### src/rtl/dmem_bus_arbiter_if.sv
// Requester-side and memory-side signals of the shared data-memory arbiter.
interface dmem_bus_arbiter_if #(
  parameter int unsigned NUM_REQ = 2,
  parameter int unsigned ADDR_W  = 10,
  parameter int unsigned DATA_W  = 32
);
  logic [NUM_REQ-1:0]             req_rd;
  logic [NUM_REQ-1:0]             req_wr;
  logic [NUM_REQ-1:0][ADDR_W-1:0] req_addr;
  logic [NUM_REQ-1:0][DATA_W-1:0] req_wdata;
  logic [NUM_REQ-1:0]             req_gnt;
  logic [NUM_REQ-1:0]             req_ack;
  logic [DATA_W-1:0]              req_rdata;
  logic                           dmem_rd_en;
  logic                           dmem_wr_en;
  logic [ADDR_W-1:0]              dmem_address;
  logic [DATA_W-1:0]              data_to_dmem;
  logic [DATA_W-1:0]              data_from_dmem;

  // Arbiter view: serves the requesters and drives the memory port.
  modport slave (
    input  req_rd, req_wr, req_addr, req_wdata, data_from_dmem,
    output req_gnt, req_ack, req_rdata, dmem_rd_en, dmem_wr_en,
           dmem_address, data_to_dmem
  );

  // Environment view: the caches plus the memory model.
  modport master (
    output req_rd, req_wr, req_addr, req_wdata, data_from_dmem,
    input  req_gnt, req_ack, req_rdata, dmem_rd_en, dmem_wr_en,
           dmem_address, data_to_dmem
  );
endinterface

### src/rtl/dmem_bus_arbiter.sv
// Round-robin arbiter sharing one data-memory port among NUM_REQ L1 caches.
// One transaction at a time: IDLE -> ACCESS -> WAIT (MEM_LAT) -> RESP.
module dmem_bus_arbiter #(
  parameter int unsigned NUM_REQ = 2,
  parameter int unsigned ADDR_W  = 10,
  parameter int unsigned DATA_W  = 32,
  parameter int unsigned MEM_LAT = 1
) (
  input  logic               clk,
  input  logic               reset,
  dmem_bus_arbiter_if.slave  bus
);

  localparam int unsigned IDX_W = $clog2(NUM_REQ);
  localparam int unsigned CNT_W = $clog2(MEM_LAT + 1);

  typedef enum logic [1:0] {
    S_IDLE   = 2'd0,
    S_ACCESS = 2'd1,
    S_WAIT   = 2'd2,
    S_RESP   = 2'd3
  } state_t;

  state_t               state_q;
  logic [IDX_W-1:0]     rr_ptr_q;
  logic [IDX_W-1:0]     owner_q;
  logic [NUM_REQ-1:0]   gnt_q;
  logic                 op_wr_q;
  logic [ADDR_W-1:0]    addr_q;
  logic [DATA_W-1:0]    wdata_q;
  logic [DATA_W-1:0]    rdata_q;
  logic [CNT_W-1:0]     lat_cnt_q;

  logic [NUM_REQ-1:0]   active_c;
  logic                 pick_vld_c;
  logic [IDX_W-1:0]     pick_idx_c;
  logic [IDX_W:0]       cand_c;

  assign active_c = bus.req_rd | bus.req_wr;

  // First active requester at or after rr_ptr, wrapping modulo NUM_REQ.
  always_comb begin
    pick_vld_c = 1'b0;
    pick_idx_c = '0;
    cand_c     = '0;
    for (int k = int'(NUM_REQ) - 1; k >= 0; k--) begin
      cand_c = (IDX_W+1)'(rr_ptr_q) + (IDX_W+1)'(k);
      if (cand_c >= (IDX_W+1)'(NUM_REQ)) begin
        cand_c = cand_c - (IDX_W+1)'(NUM_REQ);
      end
      if (active_c[cand_c[IDX_W-1:0]]) begin
        pick_vld_c = 1'b1;
        pick_idx_c = cand_c[IDX_W-1:0];
      end
    end
  end

  // Transaction FSM; latches the winner's op/addr/wdata so later input changes are ignored.
  always_ff @(posedge clk or negedge reset) begin
    if (!reset) begin
      state_q   <= S_IDLE;
      rr_ptr_q  <= '0;
      owner_q   <= '0;
      gnt_q     <= '0;
      op_wr_q   <= 1'b0;
      addr_q    <= '0;
      wdata_q   <= '0;
      rdata_q   <= '0;
      lat_cnt_q <= '0;
    end else begin
      case (state_q)
        S_IDLE: begin
          if (pick_vld_c) begin
            owner_q <= pick_idx_c;
            gnt_q   <= NUM_REQ'(1) << pick_idx_c;
            // A simultaneous read and write from one requester is a write.
            op_wr_q <= bus.req_wr[pick_idx_c];
            addr_q  <= bus.req_addr[pick_idx_c];
            wdata_q <= bus.req_wr[pick_idx_c] ? bus.req_wdata[pick_idx_c] : '0;
            state_q <= S_ACCESS;
          end
        end
        S_ACCESS: begin
          lat_cnt_q <= CNT_W'(MEM_LAT);
          state_q   <= S_WAIT;
        end
        S_WAIT: begin
          lat_cnt_q <= lat_cnt_q - CNT_W'(1);
          if (lat_cnt_q == CNT_W'(1)) begin
            if (!op_wr_q) begin
              rdata_q <= bus.data_from_dmem;
            end
            state_q <= S_RESP;
          end
        end
        S_RESP: begin
          rr_ptr_q <= (owner_q == IDX_W'(NUM_REQ - 1)) ? '0 : owner_q + IDX_W'(1);
          gnt_q    <= '0;
          state_q  <= S_IDLE;
        end
        default: state_q <= S_IDLE;
      endcase
    end
  end

  // Strobes and ack are pure decodes of the state register; the rest are registers.
  assign bus.dmem_rd_en   = (state_q == S_ACCESS) && !op_wr_q;
  assign bus.dmem_wr_en   = (state_q == S_ACCESS) &&  op_wr_q;
  assign bus.req_ack      = (state_q == S_RESP) ? gnt_q : '0;
  assign bus.req_gnt      = gnt_q;
  assign bus.dmem_address = addr_q;
  assign bus.data_to_dmem = wdata_q;
  assign bus.req_rdata    = rdata_q;

endmodule
### src/flat_wrapper.sv
// flat-port wrapper written by rule: the top's interface ports become plain ports
module dmem_bus_arbiter_flat 
#(
  parameter int unsigned NUM_REQ = 2,
  parameter int unsigned ADDR_W  = 10,
  parameter int unsigned DATA_W  = 32,
  parameter int unsigned MEM_LAT = 1
)
  (clk, reset, bus_req_rd, bus_req_wr, bus_req_addr, bus_req_wdata, bus_data_from_dmem, bus_req_gnt, bus_req_ack, bus_req_rdata, bus_dmem_rd_en, bus_dmem_wr_en, bus_dmem_address, bus_data_to_dmem);
  dmem_bus_arbiter_if #(.NUM_REQ(NUM_REQ), .ADDR_W(ADDR_W), .DATA_W(DATA_W)) bus_i ();
  input  logic clk;
  input  logic reset;
  input wire logic [$bits(bus_i.req_rd)-1:0] bus_req_rd;
  input wire logic [$bits(bus_i.req_wr)-1:0] bus_req_wr;
  input wire logic [$bits(bus_i.req_addr)-1:0] bus_req_addr;
  input wire logic [$bits(bus_i.req_wdata)-1:0] bus_req_wdata;
  input wire logic [$bits(bus_i.data_from_dmem)-1:0] bus_data_from_dmem;
  output wire logic [$bits(bus_i.req_gnt)-1:0] bus_req_gnt;
  output wire logic [$bits(bus_i.req_ack)-1:0] bus_req_ack;
  output wire logic [$bits(bus_i.req_rdata)-1:0] bus_req_rdata;
  output wire logic [$bits(bus_i.dmem_rd_en)-1:0] bus_dmem_rd_en;
  output wire logic [$bits(bus_i.dmem_wr_en)-1:0] bus_dmem_wr_en;
  output wire logic [$bits(bus_i.dmem_address)-1:0] bus_dmem_address;
  output wire logic [$bits(bus_i.data_to_dmem)-1:0] bus_data_to_dmem;
  assign bus_i.req_rd = bus_req_rd;
  assign bus_i.req_wr = bus_req_wr;
  assign bus_i.req_addr = bus_req_addr;
  assign bus_i.req_wdata = bus_req_wdata;
  assign bus_i.data_from_dmem = bus_data_from_dmem;
  assign bus_req_gnt = bus_i.req_gnt;
  assign bus_req_ack = bus_i.req_ack;
  assign bus_req_rdata = bus_i.req_rdata;
  assign bus_dmem_rd_en = bus_i.dmem_rd_en;
  assign bus_dmem_wr_en = bus_i.dmem_wr_en;
  assign bus_dmem_address = bus_i.dmem_address;
  assign bus_data_to_dmem = bus_i.data_to_dmem;
  dmem_bus_arbiter #(.NUM_REQ(NUM_REQ), .ADDR_W(ADDR_W), .DATA_W(DATA_W), .MEM_LAT(MEM_LAT)) u_core (.clk(clk), .reset(reset), .bus(bus_i));
endmodule
### config.mk
export PLATFORM = asap7
export DESIGN_NAME = dmem_bus_arbiter_flat
export DESIGN_NICKNAME = d
export VERILOG_FILES = /design/src/rtl/dmem_bus_arbiter_if.sv /design/src/rtl/dmem_bus_arbiter.sv /design/src/flat_wrapper.sv
export SDC_FILE = /design/constraint.sdc
export NUM_CORES = 1
export LEC_CHECK = 0
export ABC_AREA = 1
export BUFFER_PORTS_ARGS = -buffer_cell BUFx4_ASAP7_75t_R
export CORE_UTILIZATION = 48
export CORNER = TC
export DETAILED_ROUTE_END_ITERATION = 10
export PLACE_DENSITY = 0.78
export SLEW_MARGIN = 5
export SYNTH_ARGS = -nofsm -noshare
export SYNTH_HDL_FRONTEND = slang
export SYNTH_SLANG_ARGS = --single-unit
### constraint.sdc
# times in ps, capacitances in fF
create_clock -name clk -period 710 [get_ports clk]
set_input_delay 177.5 -clock clk [delete_from_list [all_inputs] [get_ports clk]]
set_output_delay 177.5 -clock clk [all_outputs]
set_load 5 [all_outputs]
### asap7_excerpts/config.mk
# From asap7/config.mk (excerpt)
# A value set with ?= is a default, which the design's own settings replace.
export DONT_USE_CELLS          = *x1p*_ASAP7* *xp*_ASAP7*
export DONT_USE_CELLS          += SDF* ICG*
export MIN_ROUTING_LAYER       ?= M2
export MIN_CLK_ROUTING_LAYER   ?= M4
export MAX_ROUTING_LAYER       ?= M7
### asap7_excerpts/tech.lef
# From asap7/lef/asap7_tech_1x_201209.lef (excerpt)
LAYER M2
  TYPE ROUTING ;
  DIRECTION HORIZONTAL ;
  WIDTH 0.018 ;
  PITCH 0.045 0.036 ;
END M2
LAYER M3
  TYPE ROUTING ;
  DIRECTION VERTICAL ;
  PITCH 0.036 ;
  WIDTH 0.018 ;
END M3
LAYER M4
  TYPE ROUTING ;
  DIRECTION HORIZONTAL ;
  PITCH 0.048 ;
  WIDTH 0.024 ;
END M4
LAYER M5
  TYPE ROUTING ;
  DIRECTION VERTICAL ;
  PITCH 0.048 ;
  WIDTH 0.024 ;
END M5
LAYER M6
  TYPE ROUTING ;
  DIRECTION HORIZONTAL ;
  PITCH 0.064 ;
  WIDTH 0.032 ;
END M6
LAYER M7
  TYPE ROUTING ;
  DIRECTION VERTICAL ;
  PITCH 0.064 ;
  WIDTH 0.032 ;
  TYPE ROUTING ;
  DIRECTION VERTICAL ;
END M7
# From asap7/lef/asap7sc7p5t_28_R_1x_220121a.lef (excerpt)
SITE asap7sc7p5t
  CLASS CORE ;
  SIZE 0.054 BY 0.270 ;
END asap7sc7p5t
### asap7_excerpts/setRC.tcl
# From asap7/setRC.tcl (excerpt)
# kohm/um and fF/um, for estimates until the routed wires are extracted.
set_layer_rc -layer M2 -resistance 4.62311E-02 -capacitance 1.84542E-01
set_layer_rc -layer M3 -resistance 3.63251E-02 -capacitance 1.53955E-01
set_layer_rc -layer M4 -resistance 2.03083E-02 -capacitance 1.89434E-01
set_layer_rc -layer M5 -resistance 1.93005E-02 -capacitance 1.71593E-01
set_layer_rc -layer M6 -resistance 1.18619E-02 -capacitance 1.76146E-01
set_layer_rc -layer M7 -resistance 1.25311E-02 -capacitance 1.47030E-01
set_wire_rc -signal -resistance 3.23151E-02 -capacitance 1.73323E-01
set_wire_rc -clock -resistance 5.13971E-02 -capacitance 1.44549E-01
### asap7_excerpts/cells.lib
/* Parts of the Liberty data used for synthesis and timing (excerpt, values as in the source). It
   holds, for a selection of cell families, the type with the most instances after synthesis of the
   first run. Some cells of the worst setup path after layout of the first run are included. Some of
   that path's arcs have their delay table, in full. All files have the units and conditions of the
   first. Everything else is left out. */
/* asap7/lib/NLDM/asap7sc7p5t_AO_RVT_TT_nldm_211120.lib.gz */
library (asap7sc7p5t_AO_RVT_TT_nldm_211120) {
  delay_model : table_lookup;
  capacitive_load_unit (1,ff);
  leakage_power_unit : "1pW";
  time_unit : "1ps";
  voltage_unit : "1V";
  nom_temperature : 25;
  nom_voltage : 0.7;
  operating_conditions (PVT_0P7V_25C) {
    process : 1;
    temperature : 25;
    voltage : 0.7;
  }
  lu_table_template (delay_template_7x7_x1) {
    variable_1 : input_net_transition;
    variable_2 : total_output_net_capacitance;
  }
  cell (AOI21x1_ASAP7_75t_R) {
    area : 0.11664;
    leakage_power () {
      value : 126.959;
    }
    pin (Y) {
      direction : output;
      function : "(!A1 * !B) + (!A2 * !B)";
      max_capacitance : 23.04;
      timing () {
        related_pin : "A2";
        timing_sense : negative_unate;
        timing_type : combinational;
        cell_fall (delay_template_7x7_x1) {
          index_1 ("5, 10, 20, 40, 80, 160, 320");
          index_2 ("0.36, 0.72, 1.44, 2.88, 5.76, 11.52, 23.04");
          values ( \
            "6.73673, 7.811, 9.91174, 14.0489, 22.2616, 38.611, 71.2848", \
            "7.90629, 9.02455, 11.1392, 15.2868, 23.5011, 39.8788, 72.515", \
            "9.68339, 10.9649, 13.3614, 17.7008, 25.9404, 42.3269, 74.9015", \
            "12.2613, 13.8808, 16.7794, 21.8327, 30.7354, 47.1422, 79.8268", \
            "15.6422, 17.7701, 21.5903, 27.9274, 38.5339, 56.5924, 89.5696", \
            "19.6547, 22.5813, 27.8031, 36.315, 50.07, 71.9554, 108.557", \
            "24.397, 28.3656, 35.4219, 46.8271, 65.4933, 93.9671, 138.275" \
          );
        }
      }
    }
    pin (A1) {
      direction : input;
      capacitance : 1.11252;
      rise_capacitance : 1.09883;
      fall_capacitance : 1.11252;
    }
    pin (A2) {
      direction : input;
      capacitance : 0.963289;
      rise_capacitance : 0.963289;
      fall_capacitance : 0.962465;
    }
    pin (B) {
      direction : input;
      capacitance : 1.13437;
      rise_capacitance : 1.13437;
      fall_capacitance : 1.1324;
    }
  }
}
/* asap7/lib/NLDM/asap7sc7p5t_INVBUF_RVT_TT_nldm_220122.lib.gz */
library (asap7sc7p5t_INVBUF_RVT_TT_nldm_211120) {
  lu_table_template (delay_template_7x7_x1) {
    variable_1 : input_net_transition;
    variable_2 : total_output_net_capacitance;
  }
  cell (BUFx3_ASAP7_75t_R) {
    area : 0.08748;
    pin (Y) {
      direction : output;
      function : "A";
      max_capacitance : 92.16;
      timing () {
        related_pin : "A";
        timing_sense : positive_unate;
        timing_type : combinational;
        cell_rise (delay_template_7x7_x1) {
          index_1 ("5, 10, 20, 40, 80, 160, 320");
          index_2 ("1.44, 2.88, 5.76, 11.52, 23.04, 46.08, 92.16");
          values ( \
            "15.3359, 17.743, 21.9643, 29.8402, 45.2127, 75.7325, 136.685", \
            "17.108, 19.5031, 23.7218, 31.6066, 46.9681, 77.5072, 138.462", \
            "20.3993, 22.7706, 26.961, 34.7612, 50.1283, 80.6707, 141.619", \
            "25.6271, 28.069, 32.3295, 40.228, 55.5787, 85.9752, 146.954", \
            "32.6833, 35.2581, 39.5581, 47.4627, 62.842, 93.3083, 154.336", \
            "41.9449, 44.8229, 49.3642, 57.2867, 72.6131, 103.187, 164.469", \
            "53.6869, 56.99, 62.0785, 70.2437, 85.4655, 115.86, 176.886" \
          );
        }
      }
    }
    pin (A) {
      direction : input;
      capacitance : 0.62959;
      rise_capacitance : 0.62959;
      fall_capacitance : 0.629566;
    }
  }
  cell (INVx1_ASAP7_75t_R) {
    area : 0.04374;
    leakage_power () {
      value : 51.1588;
    }
    pin (Y) {
      direction : output;
      function : "!A";
      max_capacitance : 46.08;
    }
    pin (A) {
      direction : input;
      capacitance : 0.619928;
      rise_capacitance : 0.619928;
      fall_capacitance : 0.619647;
    }
  }
}
/* asap7/lib/NLDM/asap7sc7p5t_OA_RVT_TT_nldm_211120.lib.gz */
library (asap7sc7p5t_OA_RVT_TT_nldm_211120) {
  lu_table_template (delay_template_7x7_x1) {
    variable_1 : input_net_transition;
    variable_2 : total_output_net_capacitance;
  }
  cell (OAI21x1_ASAP7_75t_R) {
    area : 0.11664;
    pin (Y) {
      direction : output;
      function : "(!A1 * !A2) + (!B)";
      max_capacitance : 46.08;
      timing () {
        related_pin : "A2";
        timing_sense : negative_unate;
        timing_type : combinational;
        cell_rise (delay_template_7x7_x1) {
          index_1 ("5, 10, 20, 40, 80, 160, 320");
          index_2 ("0.72, 1.44, 2.88, 5.76, 11.52, 23.04, 46.08");
          values ( \
            "10.3322, 13.1683, 18.7966, 29.9517, 52.2451, 96.7766, 185.788", \
            "11.6909, 14.5349, 20.1832, 31.3675, 53.6559, 98.1501, 187.188", \
            "14.1583, 17.2087, 22.8561, 34.0502, 56.3046, 100.952, 189.98", \
            "17.7709, 21.4119, 27.9083, 39.3948, 61.8334, 106.403, 195.057", \
            "22.9054, 27.3503, 35.5232, 49.1045, 72.5953, 117.166, 206.036", \
            "29.9966, 36.0839, 46.4939, 63.1631, 91.4179, 138.746, 228.205", \
            "40.5997, 48.6266, 61.9226, 83.4973, 119.041, 175.968, 270.975" \
          );
        }
      }
    }
    pin (A1) {
      direction : input;
      capacitance : 1.1124;
      rise_capacitance : 1.1124;
      fall_capacitance : 1.09705;
    }
    pin (A2) {
      direction : input;
      capacitance : 0.952497;
      rise_capacitance : 0.952497;
      fall_capacitance : 0.952422;
    }
    pin (B) {
      direction : input;
      capacitance : 1.25069;
      rise_capacitance : 1.24855;
      fall_capacitance : 1.25069;
    }
  }
}
/* asap7/lib/NLDM/asap7sc7p5t_SEQ_RVT_TT_nldm_220123.lib */
library (asap7sc7p5t_SEQ_RVT_TT_nldm_220123) {
  cell (DFFASRHQNx1_ASAP7_75t_R) {
    area : 0.37908;
    leakage_power () {
      value : 288.555;
    }
    pin (QN) {
      direction : output;
      function : "IQN";
      max_capacitance : 46.08;
    }
    pin (CLK) {
      direction : input;
      capacitance : 0.462899;
      rise_capacitance : 0.462899;
      fall_capacitance : 0.461096;
    }
    pin (D) {
      direction : input;
      capacitance : 0.561679;
      rise_capacitance : 0.561679;
      fall_capacitance : 0.558755;
    }
    pin (RESETN) {
      direction : input;
      capacitance : 0.73979;
      rise_capacitance : 0.73979;
      fall_capacitance : 0.737324;
    }
    pin (SETN) {
      direction : input;
      capacitance : 1.07945;
      rise_capacitance : 1.07724;
      fall_capacitance : 1.07945;
    }
    ff (IQN,IQNN) {
      clear : "!SETN";
      clocked_on : "CLK";
      next_state : "!D";
      preset : "!RESETN";
    }
  }
}
/* asap7/lib/NLDM/asap7sc7p5t_SIMPLE_RVT_TT_nldm_211120.lib.gz */
library (asap7sc7p5t_SIMPLE_RVT_TT_nldm_211120) {
  cell (NAND2x1_ASAP7_75t_R) {
    area : 0.08748;
    leakage_power () {
      value : 91.2355;
    }
    pin (Y) {
      direction : output;
      function : "(!A) + (!B)";
      max_capacitance : 46.08;
    }
    pin (A) {
      direction : input;
      capacitance : 0.990183;
      rise_capacitance : 0.990183;
      fall_capacitance : 0.953971;
    }
    pin (B) {
      direction : input;
      capacitance : 0.990331;
      rise_capacitance : 0.988843;
      fall_capacitance : 0.990331;
    }
  }
}
; Word level (Yosys, flattened, before mapping)
; Cells that the tools add are included.
[totals]
regBits = 82
latchBits = 0
mem_bits_rw = 0
mem_bits_ro = 0
output_inout_bits = 80
wordCells = 62
mem_count = 0
[classes]
add_sub_neg = 5
multipliers = 0
n_div = 0
magnitude_cmp = 5
eq_ne = 5
shift = 1
n_mux = 25
n_bitwise = 2
n_reduce_logical = 10
[ops]
columns = operator, count
row1 = 32-bit 2-to-1 mux, 3
row2 = 10-bit 2-to-1 mux, 2
row3 = 1-bit 2-to-1 mux, 13
row4 = 2-bit 2-to-1 mux, 4
row5 = 2-bit case mux with 4 select lines, 1
row6 = 1-bit by 2-bit < comparator with 1-bit output (second input constant), 3
row7 = 2-bit AND reduction, 3
row8 = 2-bit equality test (second input constant), 2
row9 = 2-bit by 1-bit != test with 1-bit output (second input constant), 2
row10 = 2-bit case mux with 2 select lines, 1
row11 = 2-bit nonzero test, 2
row12 = 3-bit AND reduction, 1
row13 = 1-bit subtractor (second input constant), 3
row14 = 1-bit by 1-bit adder with 2-bit output (second input constant), 1
row15 = 2-bit by 1-bit equality test with 1-bit output (second input constant), 1
row16 = 1-bit by 2-bit greater-or-equal comparator with 1-bit output (second input constant), 1
row17 = 2-bit greater-or-equal comparator (second input constant), 1
row18 = 1-bit logical AND, 2
row19 = 2-bit zero test, 1
row20 = 2-bit OR, 1
row21 = 1-bit case mux with 2 select lines, 1
row22 = 1-bit by 1-bit << shifter with 2-bit output (first input constant), 1
row23 = 1-bit adder (second input constant), 1
row24 = 1-bit zero test, 1
row25 = 1-bit inverter, 1

; Logic depth before layout (Yosys ltp)
; Gate-level depths: netlist of the first run.
[depth]
ltp_word = 10
mapped_depth = 7
ltp_nobuf = 6

; Least setup slack after synthesis of the first run
; No wires, ideal clock.
[synth_path]
path_kind = input to register
from = input bus_req_wr[1]
to = register u_core.wdata_q[12] (netlist: u_core.bus.data_to_dmem[12])
arrival_time_ps = 313.4
path_slack_ps = 372.1
path_stages = 7
path_buffers = 1
path_cell_list = INVx1 > NAND2x2 > NAND2x2 > INVx2 > BUFx3 > AOI21x1 > OAI21x1
[synth_via]
elab_chain_cells = 8
[synth_lines]
columns = item, line_no
row1 = "start, declared", flat_wrapper.sv:14  ; input wire logic [$bits(bus_i.req_wr)-1:0] bus_req_wr;
row2 = 2-bit OR, dmem_bus_arbiter.sv:39  ; assign active_c = bus.req_rd | bus.req_wr;
row3 = 1-bit 2-to-1 mux (implied by the code) (2 in a row), dmem_bus_arbiter.sv:51  ; if (active_c[cand_c[IDX_W-1:0]]) begin
row4 = 1-bit 2-to-1 mux (2 in a row), dmem_bus_arbiter.sv:51
row5 = 32-bit 2-to-1 mux (implied by the code) or 1-bit 2-to-1 mux (tied branches) (2 in a row), dmem_bus_arbiter.sv:79  ; wdata_q <= bus.req_wr[pick_idx_c] ? bus.req_wdata[pick_idx_c] : '0;
row6 = 32-bit 2-to-1 mux, dmem_bus_arbiter.sv:79
row7 = "end signal, assigned", dmem_bus_arbiter.sv:79
row8 = "end, declared", dmem_bus_arbiter.sv:30  ; logic [DATA_W-1:0] wdata_q;
; Several ways; a longest one is shown, not always the timed one. The select of a mux whose other input is x is not followed.
; A chain may end at the register's enable or synchronous reset.

; Final worst setup path of the first run
[layout_path]
from = input bus_req_rd[0]
to = register u_core.wdata_q[13] (netlist: u_core.bus.data_to_dmem[13])
[layout_via]
elab_chain_cells = 8
[layout_lines]
columns = item, line_no
row1 = "start, declared", flat_wrapper.sv:13  ; input wire logic [$bits(bus_i.req_rd)-1:0] bus_req_rd;
row2 = 2-bit OR *, dmem_bus_arbiter.sv:39
row3 = 1-bit 2-to-1 mux (implied by the code) (2 in a row), dmem_bus_arbiter.sv:51
row4 = 1-bit 2-to-1 mux (2 in a row), dmem_bus_arbiter.sv:51
row5 = 32-bit 2-to-1 mux (implied by the code) or 1-bit 2-to-1 mux (tied branches) (2 in a row), dmem_bus_arbiter.sv:79
row6 = 32-bit 2-to-1 mux, dmem_bus_arbiter.sv:79
; Every way passes the cells marked *; elsewhere a longest branch is shown, timed or not. The select of a mux whose other input is x is not followed.

; Use of the excerpt's cells after synthesis of the first run
[synth_cells_by_type]
columns = lib_cell, count, area_um2
row1 = INVx1, 134, 5.861
row2 = AOI21x1, 109, 12.714
row3 = DFFASRHQNx1, 82, 31.085
row4 = NAND2x1, 61, 5.336
row5 = OAI21x1, 49, 5.715
row6 = BUFx3, 13, 1.137
row7 = types not in the excerpt (10), 75, 6.896
row8 = total, 523, 68.745

; Slew, load and delay along the final worst setup path of the first run
; Loads are pin plus wire capacitance. Wire resistance can move a delay away from a plain table lookup.
[layout_launch]
path_kind = input to register
input_arrival_ps = 177.5
[layout_arcs]
columns = lib_cell, arc, edges, input_wire_delay_ps, input_slew_ps, fanout, output_load_fF, cell_delay_ps, out_arrival_ps
row1 = BUFx4, A->Y, fall->fall, 0.1, 0.4, 3, 3.10, 25.0, 202.6
row2 = OAI21x1, A1->Y, fall->rise, 0.2, 13.4, 2, 2.81, 21.2, 224.0
row3 = BUFx3, A->Y, rise->rise, 0.2, 32.1, 43, 47.93, 80.0, 304.1
row4 = AOI21x1, A2->Y, rise->fall, 2.5, 158.6, 1, 1.02, 24.6, 331.2
row5 = OAI21x1, A2->Y, fall->rise, 0.1, 30.9, 10, 12.13, 60.8, 392.1
row6 = BUFx3, A->Y, rise->rise, 0.2, 115.5, 24, 30.51, 73.2, 465.5
row7 = OAI21x1, A1->Y, rise->fall, 9.7, 105.5, 1, 0.73, 17.5, 492.7
[layout_capture]
arrival_time_ps = 492.7
t_required_ps = 764.9
path_slack_ps = 272.1

==> impl_metrics.ini, run 1 <==
[setup_path]
max_stage_delay_ps = 80
critPathArrivalTime_ps = 493
reg2reg_slack_ps = 321
r2r-end = u_core.bus.req_rdata[6]
cp_common_cell = OAI21x1
slowest_stage = BUFx3
r2r_start = u_core.state_q[1]
critPathKind = in -> reg
required_ps = 765
worstRegToRegCells = 7
crit_path_end_kind = register
cp-start-kind = input pin
crit_fanout = 43
path_cells = BUFx4 > OAI21x1 > BUFx3 > AOI21x1 > OAI21x1 > BUFx3 > OAI21x1

[pwr]
p_switching_uw = 417
switching_share = 0.469
internal_power_uw = 473
vdd_drop_max_uv = 2400
power_leakage_uw = 0.0685
power_density_nw_per_um2 = 9350
seqPwrFrac = 0.305
p_comb_frac = 0.594
clkPwrFrac = 0.101

[timing]
fmax_ghz = 2.28
rsz0062_at_grt = no
finalSetupTns_ps = 0
finalSetupViolCount = 0
slew_viol_final = 0
hold_viol = 0
fin_crit_sh = 0.617
slew_headroom = 0.228
fin_skew_ps = 3.36
min_period_ps = 438
worst-slew-pin-transition_ps = 247

[min_path]
min_from = u_core.owner_q
min_path_type = reg -> reg
whs_endpoint = u_core.owner_q
hold_depth = 1

[grt]
grt-ovfl-total = 0
grt_first_pass_wirelength_um = 2480
grt_pass1_vias = 5291
grt_max_degree = 83
grt_use_total = 0.0999

[run_status]
status = completed

[drt]
drc = 0
final_antenna_net_count = 0
viasPerCell = 5.88
drtPass1Iterations = 3
wire_per_inst_um = 1.73
drt-total-wl_um = 1530
route.vias.total = 5210
first_iter_violations = 124

[logic_synthesis]
synth_top_cell_by_area = DFFASRHQNx1
yosys.area.top_type_share = 0.452
yosysSeqAreaShare = 0.452
avgSynthCellArea_um2 = 0.131
synth_flop_cell = DFFASRHQNx1
ys_top_cells_by_area = DFFASRHQNx1 45%, AOI21x1 18%, INVx1 8.5%
synth_area_um2 = 68.7
synth-seq-cells = 82
syn_inst = 523
synthDistinctLibCells = 16
ys_async_sr_fraction = 1.00
ys_warn_count = 1

[finish]
drive_above_1_share = 0.289
multi_input_area_um2 = 28.9
area_delta_synth_final_pct = 38.5
ff_latch_area_um2 = 31.1
diodes = 0
fin_area_um2 = 95.2
fin_cells = 886
fin_nets = 915
nFillCells = 790

[cts]
cts_hold_buf = 0
clock_sinks = 82
clk_latency_ps = 64
cts.path.max_buffers = 2
clk_pin_slew_ps = 25
cts_setup_buffers = 0
cts_resized = 0
cts_made_buffers = 9
cts_tree = done
cts_max_level = 3
cts-root-buf = BUFx4

[floorplan]
floorplan.rows = 44
die_area_um2 = 195
die_x_um = 14.0
dieHeight_um = 14.0
start_util = 0.485
io_pins = 202
coreArea_um2 = 142

[placed_design]
post-dp-hpwl_um = 1210
placedInstanceArea_um2 = 93.1
gp_congestion = 0.595
dp.cells = 870
port_buffers = 201

[flow_run]
cap_violations = 0
-- synthesized netlist by cell type (3+ instances only) --
library cell  instances
INVx2                 3
NAND2x1              61
AOI21x1             109
NOR2x1               48
OAI21x1              49
BUFx3                13
BUFx2                 9
BUFx6f                6
NAND2x2               4
INVx1               134
DFFASRHQNx1          82
-- critical path: cells and delay by family --
| family | cells | cell delay, ps |
|---|---|---|
| compound gates | 4 | 124 |
| buf+inv | 3 | 178 |
-- worst max path at each step --
stage / startpoint / end / slack (ps) / depth (start not counted)
after detailed placement: bus_req_wr[1] / u_core.bus.req_gnt[1] / 207 / 7
after global routing: bus_req_wr[1] / u_core.bus.data_to_dmem[17] / 262 / 7
after CTS: bus_req_rd[0] / u_core.bus.data_to_dmem[16] / 273 / 7
final: bus_req_rd[0] / u_core.bus.data_to_dmem[13] / 272 / 7
after floorplan: bus_req_wr[1] / u_core.bus.data_to_dmem[12] / 372 / 7
after global placement: bus_req_wr[1] / u_core.owner_q / 211 / 7
-- cells in the final DEF (no fill, tap or decap), drive strengths merged --
cell type | netlist | routed
BUF | 28 | 218
INV | 137 | 140
AOI21 | 109 | 109
DFFASRHQN | 82 | 82
TIEHI | 1 | 82
NAND2 | 65 | 65
OAI21 | 49 | 49
NOR2 | 48 | 48
AND3 | 1 | 1
OA21 | 1 | 1
OR2 | 1 | 1
AO21 | 1 | 1
CKINVDC | 0 | 1
-- kinds of logic after synthesis --
| logic type | after synthesis | synth area share |
|---|---|---|
| AND/OR/NAND/NOR | 115 | 0.150 |
| buffers and inverters | 165 | 0.127 |
| flip-flops | 82 | 0.452 |
| AO/OA/AOI/OAI | 160 | 0.271 |
| other | 1 | 0.000636 |
-- area by class of cell --
cell class / instances / share of cell area
Multi-Input combinational cell: 275 / 0.304
Tie cell: 82 / 0.0377
Timing Repair Buffer: 206 / 0.220
Clock inverter: 4 / 0.00613
Clock buffer: 12 / 0.0155
Inverter: 137 / 0.0634
Tap cell: 88 / 0.0270
Sequential cell: 82 / 0.327
-- per-layer routing --
metal,vias up,wire length [um],track usage
M1,2025,-,-
M2,2685,510,0.202
M3,340,724,0.195
M4,160,142,0.0321
M5,0,152,0.0636
M6,0,0,0
M7,-,0,0
-- registers in the layout (all words and copies together) (netlist names) --
register                 count
u_core.bus.data_to_dmem     32
u_core.bus.req_rdata        32
u_core.owner_q               1
u_core.state_q               2
u_core.bus.req_gnt           2
u_core.bus.dmem_address     10
u_core.op_wr_q               1
u_core.lat_cnt_q             1
u_core.rr_ptr_q              1
-- per-stage QoR --
stage | hold WS, ps | worst slack, ps | total power [uW] | util
3_5_place_dp | 57.4 | 207 | 809 | 0.657
4_1_cts | 56.5 | 273 | 897 | 0.671
2_1_floorplan | 54.8 | 372 | 655 | -
3_3_place_gp | 56.8 | 211 | 802 | 0.657
6_report | 56.2 | 272 | 890 | 0.671
5_1_grt | 57.9 | 262 | 924 | 0.671
-- power groups by stage --
stage / logic (uW) / clock network (uW) / registers [uW]
2_1_floorplan: 384 / 0 / 272
3_3_place_gp: 527 / 0 / 275
3_5_place_dp: 532 / 0 / 277
4_1_cts: 534 / 90.7 / 272
5_1_grt: 553 / 95.4 / 276
6_report: 529 / 89.9 / 272
Power figures use the tool's default switching activity.
==> run 2: changes to the inputs <==
--- a/config.mk
+++ b/config.mk
@@ -7,7 +7,7 @@
 export LEC_CHECK = 0
 export ABC_AREA = 1
 export BUFFER_PORTS_ARGS = -buffer_cell BUFx4_ASAP7_75t_R
-export CORE_UTILIZATION = 48
+export CORE_UTILIZATION = 46
 export CORNER = TC
 export DETAILED_ROUTE_END_ITERATION = 10
 export PLACE_DENSITY = 0.78
==> constraint.sdc (replaced) <==
# times in ps, capacitances in fF
create_clock -name clk -period 360 [get_ports clk]
set_input_delay 90 -clock clk [delete_from_list [all_inputs] [get_ports clk]]
set_output_delay 90 -clock clk [all_outputs]
set_load 5 [all_outputs]
==> run 2 against run 1 <==
Die area up 3.7%. Flip-flop and latch count unchanged. Critical path depth down 3. Sequential share of layout area down 0.31 points. Clock skew up 0.17 ps. Core utilization down 0.57 points. Setup slack worse by 260 ps. Register-to-register slack worse by 240 ps. Sequential power up 97%. First-iteration DRC count down 48%. Hold slack worse by 7.9 ps. Critical path type is now reg -> out. Largest cell class unchanged. Largest power group unchanged. Highest routed layer unchanged.
==> impl_metrics.ini, run 2 (synthesis gave the netlist of run 1 again) <==
[run_status]
status = completed

[finish]
fin_nets = 926
drive_above_1_share = 0.299
layout_commonest_cell = BUFx4
fin_cells = 897
final_util = 0.666
area_delta_synth_final_pct = 39.8
final_cell_mix = 210 x BUFx4, 134 x INVx1, 109 x AOI21x1, 82 x DFFASRHQNx1, 82 x TIEHIx1
diodes = 0
nFillCells = 791

[drt]
drtPass1Iterations = 3
first_iter_violations = 64
route.vias.total = 5288
wire_per_inst_um = 1.77
m4_wirelength_um = 164
final_antenna_net_count = 0
viasPerCell = 5.90
wl_m3_um = 776
drc = 0
drt-total-wl_um = 1590
m2_length_um = 503

[grt]
grt-ovfl-total = 0
grt_pass1_vias = 5323
grt_max_degree = 83
grt_first_pass_wirelength_um = 2530
grt_use_total = 0.100

[setup_path]
required_ps = 270
path_buf_inv = 2
path_cells = INVx1 > NAND2x1 > NOR2x1 > BUFx4
max_stage_delay_ps = 76
critPathArrivalTime_ps = 255
crit_path_end_kind = output pin
slowest_stage = DFFASRHQNx1
critPathKind = reg -> out
worstRegToRegCells = 7
reg2reg_slack_ps = 85
crit_fanout = 5
cp-start-kind = register
path_delay_family = flip-flops
r2r-end = u_core.bus.req_rdata[26]
r2r_start = u_core.state_q[1]

[placed_design]
gp_congestion = 0.584
dp.cells = 881
post-dp-hpwl_um = 1290
port_buffers = 201
dp_slack_ps = 50.7

[floorplan]
dieHeight_um = 14.2
floorplan.rows = 44
io_pins = 202
coreArea_um2 = 144
start_util = 0.476
die_area_um2 = 202
die_x_um = 14.2

[cts]
cts_tree = done
cts.path.max_buffers = 2
cts_hold_buf = 0
clk_latency_ps = 64
cts_made_buffers = 9
clock_sinks = 82
clk_pin_slew_ps = 26
cts-root-buf = BUFx4
cts_setup_buffers = 0
cts_max_level = 3
cts_resized = 0

[timing]
fin_skew_ps = 3.53
layout_setup_ws_ps = 15.2
fin_crit_sh = 0.958
finalSetupTns_ps = 0
worst-slew-pin-transition_ps = 222
slew_viol_final = 0
rsz0062_at_grt = no
min_period_ps = 345
finalSetupViolCount = 0
hold_viol = 0
fmax_ghz = 2.90
slew_headroom = 0.306

[pwr]
vdd_drop_max_uv = 4650
power_leakage_uw = 0.0705
power_density_nw_per_um2 = 18400

[min_path]
min_from = bus_data_from_dmem[21]
min_path_type = in -> reg
whs_endpoint = u_core.bus.req_rdata[21]
hold_depth = 3

[flow_run]
cap_violations = 0
==> run 2: metrics by stage <==
step	instance area [um^2]	hold slack, ps	total power [uW]
detailed placement	94.4	57.5	1620
global placement	94.4	56.4	1600
global route	96.1	43.7	1830
finish	96.1	48.3	1770
floorplan	72.3	54.8	1290
CTS	96.1	46.1	1780
==> run 2: how the worst max path moves through the flow <==
stage                                 start                     endpoint  slack (ps)  depth (start not counted)
after floorplan               bus_req_wr[1]  u_core.bus.data_to_dmem[12]         110                          7
after global placement        bus_req_wr[1]  u_core.bus.data_to_dmem[15]          56                          7
after detailed placement      bus_req_wr[1]  u_core.bus.data_to_dmem[15]          51                          7
after CTS                 u_core.state_q[0]               bus_req_ack[1]          12                          4
after global routing      u_core.state_q[0]               bus_req_ack[0]           2                          4
final                     u_core.state_q[0]               bus_req_ack[0]          15                          4
==> run 2: cell type report <==
class	instances	area, um^2	area share
sequential	82	31.1	0.323
multi-input combinational	275	28.9	0.301
timing repair buffer	217	22.2	0.231
inverter	137	6.04	0.0628
tie	82	3.59	0.0373
tap	88	2.57	0.0267
clock buffer	13	1.44	0.0150
clock inverter	3	0.262	0.00273
==> run 2: worst register-to-register path, stage delays in order, from the launching register on <==
cell	delay, ps
DFFASRHQNx1	76
INVx2	19
NAND2x2	20
NOR2x1	24
NAND2x2	37
BUFx3	45
NOR2x1	20
AOI21x1	15
==> run 2: routing by layer <==
layer | vias up | global-route usage | part of all wire
M6 | 0 | 0 | 0
M7 | - | 0 | 0
M4 | 145 | 0.0359 | 0.10
M2 | 2739 | 0.196 | 0.32
M3 | 357 | 0.202 | 0.49
M1 | 2047 | - | -
M5 | 0 | 0.0600 | 0.093
==> run 2: power breakdown <==
group	switching, uW	total [uW]	internal (uW)
combinational	661	1070	405
clock	91.9	167	75.4
sequential	75.8	535	460
total	828	1770	940
==> run 3: changes to the inputs <==
--- a/config.mk
+++ b/config.mk
@@ -7,6 +7,7 @@
 export LEC_CHECK = 0
 export ABC_AREA = 1
 export BUFFER_PORTS_ARGS = -buffer_cell BUFx4_ASAP7_75t_R
+export CORE_MARGIN = 1.5
 export CORE_UTILIZATION = 46
 export CORNER = TC
 export DETAILED_ROUTE_END_ITERATION = 10
==> run 3 against run 2 <==
Via count down 1.6%. First-iteration DRC count up 28%. Critical endpoint is now bus_dmem_wr_en. Core utilization down 0.54 points. Clock skew up 0.70 ps. Clock power about the same. Combinational power about the same. Sequential share of layout area up 0.12 points.
==> impl_metrics.ini, run 3 (synthesis gave the netlist of run 1 again) <==
[run_status]
status = completed

[timing]
finalSetupTns_ps = 0
min_period_ps = 343
fin_crit_sh = 0.953
finalSetupViolCount = 0
slew_viol_final = 0
rsz0062_at_grt = no
worst-slew-pin-transition_ps = 245
fin_skew_ps = 4.23
hold_viol = 0
layout_setup_ws_ps = 16.8
slew_headroom = 0.236
fmax_ghz = 2.91

[drt]
drc = 0
first_iter_violations = 82
final_antenna_net_count = 0
drt-total-wl_um = 1630
m4_wirelength_um = 146
drtPass1Iterations = 4
viasPerCell = 5.83
wl_m3_um = 783
route.vias.total = 5206
wire_per_inst_um = 1.83
m2_length_um = 528

[pwr]
power_leakage_uw = 0.0697
p_total_uw = 1760
vdd_drop_max_uv = 5240
power_density_nw_per_um2 = 18400

[setup_path]
max_stage_delay_ps = 76
slowest_stage = DFFASRHQNx1
required_ps = 270
cp-start-kind = register
path_cells = INVx1 > NAND2x1 > NOR2x1 > BUFx4
crit_fanout = 3
crit_path_end_kind = output pin
critPathKind = reg -> out
critPathArrivalTime_ps = 253

[grt]
grt_use_total = 0.0895
grt-ovfl-total = 0
grt_first_pass_wirelength_um = 2630
grt_pass1_vias = 5183
grt_max_degree = 83

[cts]
cts_setup_buffers = 0
cts_tree = done
clock_sinks = 82
clk_pin_slew_ps = 25
cts_made_buffers = 9
cts.path.max_buffers = 2
clk_latency_ps = 64
cts_max_level = 3
cts-root-buf = BUFx4

[finish]
diodes = 0
fin_cells = 893
drive_above_1_share = 0.297
fin_area_um2 = 95.7
final_cell_mix = 210 x BUFx4, 134 x INVx1, 109 x AOI21x1, 82 x DFFASRHQNx1, 82 x TIEHIx1
nFillCells = 803
fin_nets = 922
area_delta_synth_final_pct = 39.3
layout_commonest_cell = BUFx4

[floorplan]
die_area_um2 = 232
floorplan.rows = 44
io_pins = 202
die_x_um = 15.2
start_util = 0.474
coreArea_um2 = 145
dieHeight_um = 15.2

[placed_design]
dp_slack_ps = 54.5
placedInstanceArea_um2 = 94.0
post-dp-hpwl_um = 1340
dp.cells = 877
port_buffers = 201
gp_congestion = 0.568

[flow_run]
cap_violations = 0

[min_path]
min_path_type = in -> async
## run 3: changes by cell type in the layout (fill, tap and decap cells not counted)
cell / previous run / this run
BUFx2: 2 / 1
BUFx8: 1 / 0
BUFx6f: 5 / 3
NAND2x2: 4 / 5
INVx3: 1 / 2
BUFx10: 1 / 2
INVx6: 0 / 1
BUFx3: 11 / 8
NAND2x1: 61 / 60
## run 3: power by group
group | leakage [uW] | total, uW | switching [uW] | internal [uW]
Combinational | 0.0536 | 1060 | 657 | 401
Clock | 0.00199 | 164 | 97.3 | 66.6
Sequential | 0.0142 | 536 | 76.8 | 460
## run 3: routing by layer
metal,vias up,global-route usage,share of wire
M4,147,0.0262,0.089
M5,0,0.0579,0.11
M2,2704,0.183,0.32
M6,0,0,0
M3,316,0.173,0.48
M7,-,0,0
M1,2039,-,-
## run 3: worst paths after layout
check,end,start,slack [ps],depth (start not counted)
max in group asynchronous,u_core.bus.data_to_dmem[21],reset,242,1
min in group clk,u_core.bus.req_rdata[17],bus_data_from_dmem[17],47,3
worst max-delay path,bus_dmem_wr_en,u_core.state_q[0],17,4
worst min-delay path,u_core.bus.data_to_dmem[9],reset,46,1
worst min register to register,u_core.bus.req_rdata[4],u_core.bus.req_rdata[4],57,1
worst max register to register,u_core.bus.req_rdata[29],u_core.state_q[1],73,7
## run 3: critical path, delay by kind of cell, from the launching register on
kind | cells | cell delay (ps)
flip-flops | 1 | 76
AND/OR/NAND/NOR | 2 | 48
buffers and inverters | 2 | 64
## run 3: final cells by class
type	count	area [um^2]	area share
Clock buffer	11	1.20	0.0125
Clock inverter	5	0.452	0.00472
Inverter	137	6.04	0.0630
Multi-Input combinational cell	275	29.0	0.303
Sequential cell	82	31.1	0.325
Tap cell	88	2.57	0.0268
Tie cell	82	3.59	0.0375
Timing Repair Buffer	213	21.9	0.228
## run 3: repair_timing
| action | in CTS | in global routing |
|---|---|---|
| hold buffers | 0 | 0 |
| resized for setup | 0 | 1 |
| endpoints found under the setup margin | 0 | 2 |
## run 3: through the flow
step | hold WS, ps | util
after floorplan | 54.8 | -
after global placement | 56.9 | 0.649
after detailed placement | 57.8 | 0.649
after CTS | 44.9 | 0.660
after global routing | 43.6 | 0.660
final | 46.0 | 0.660
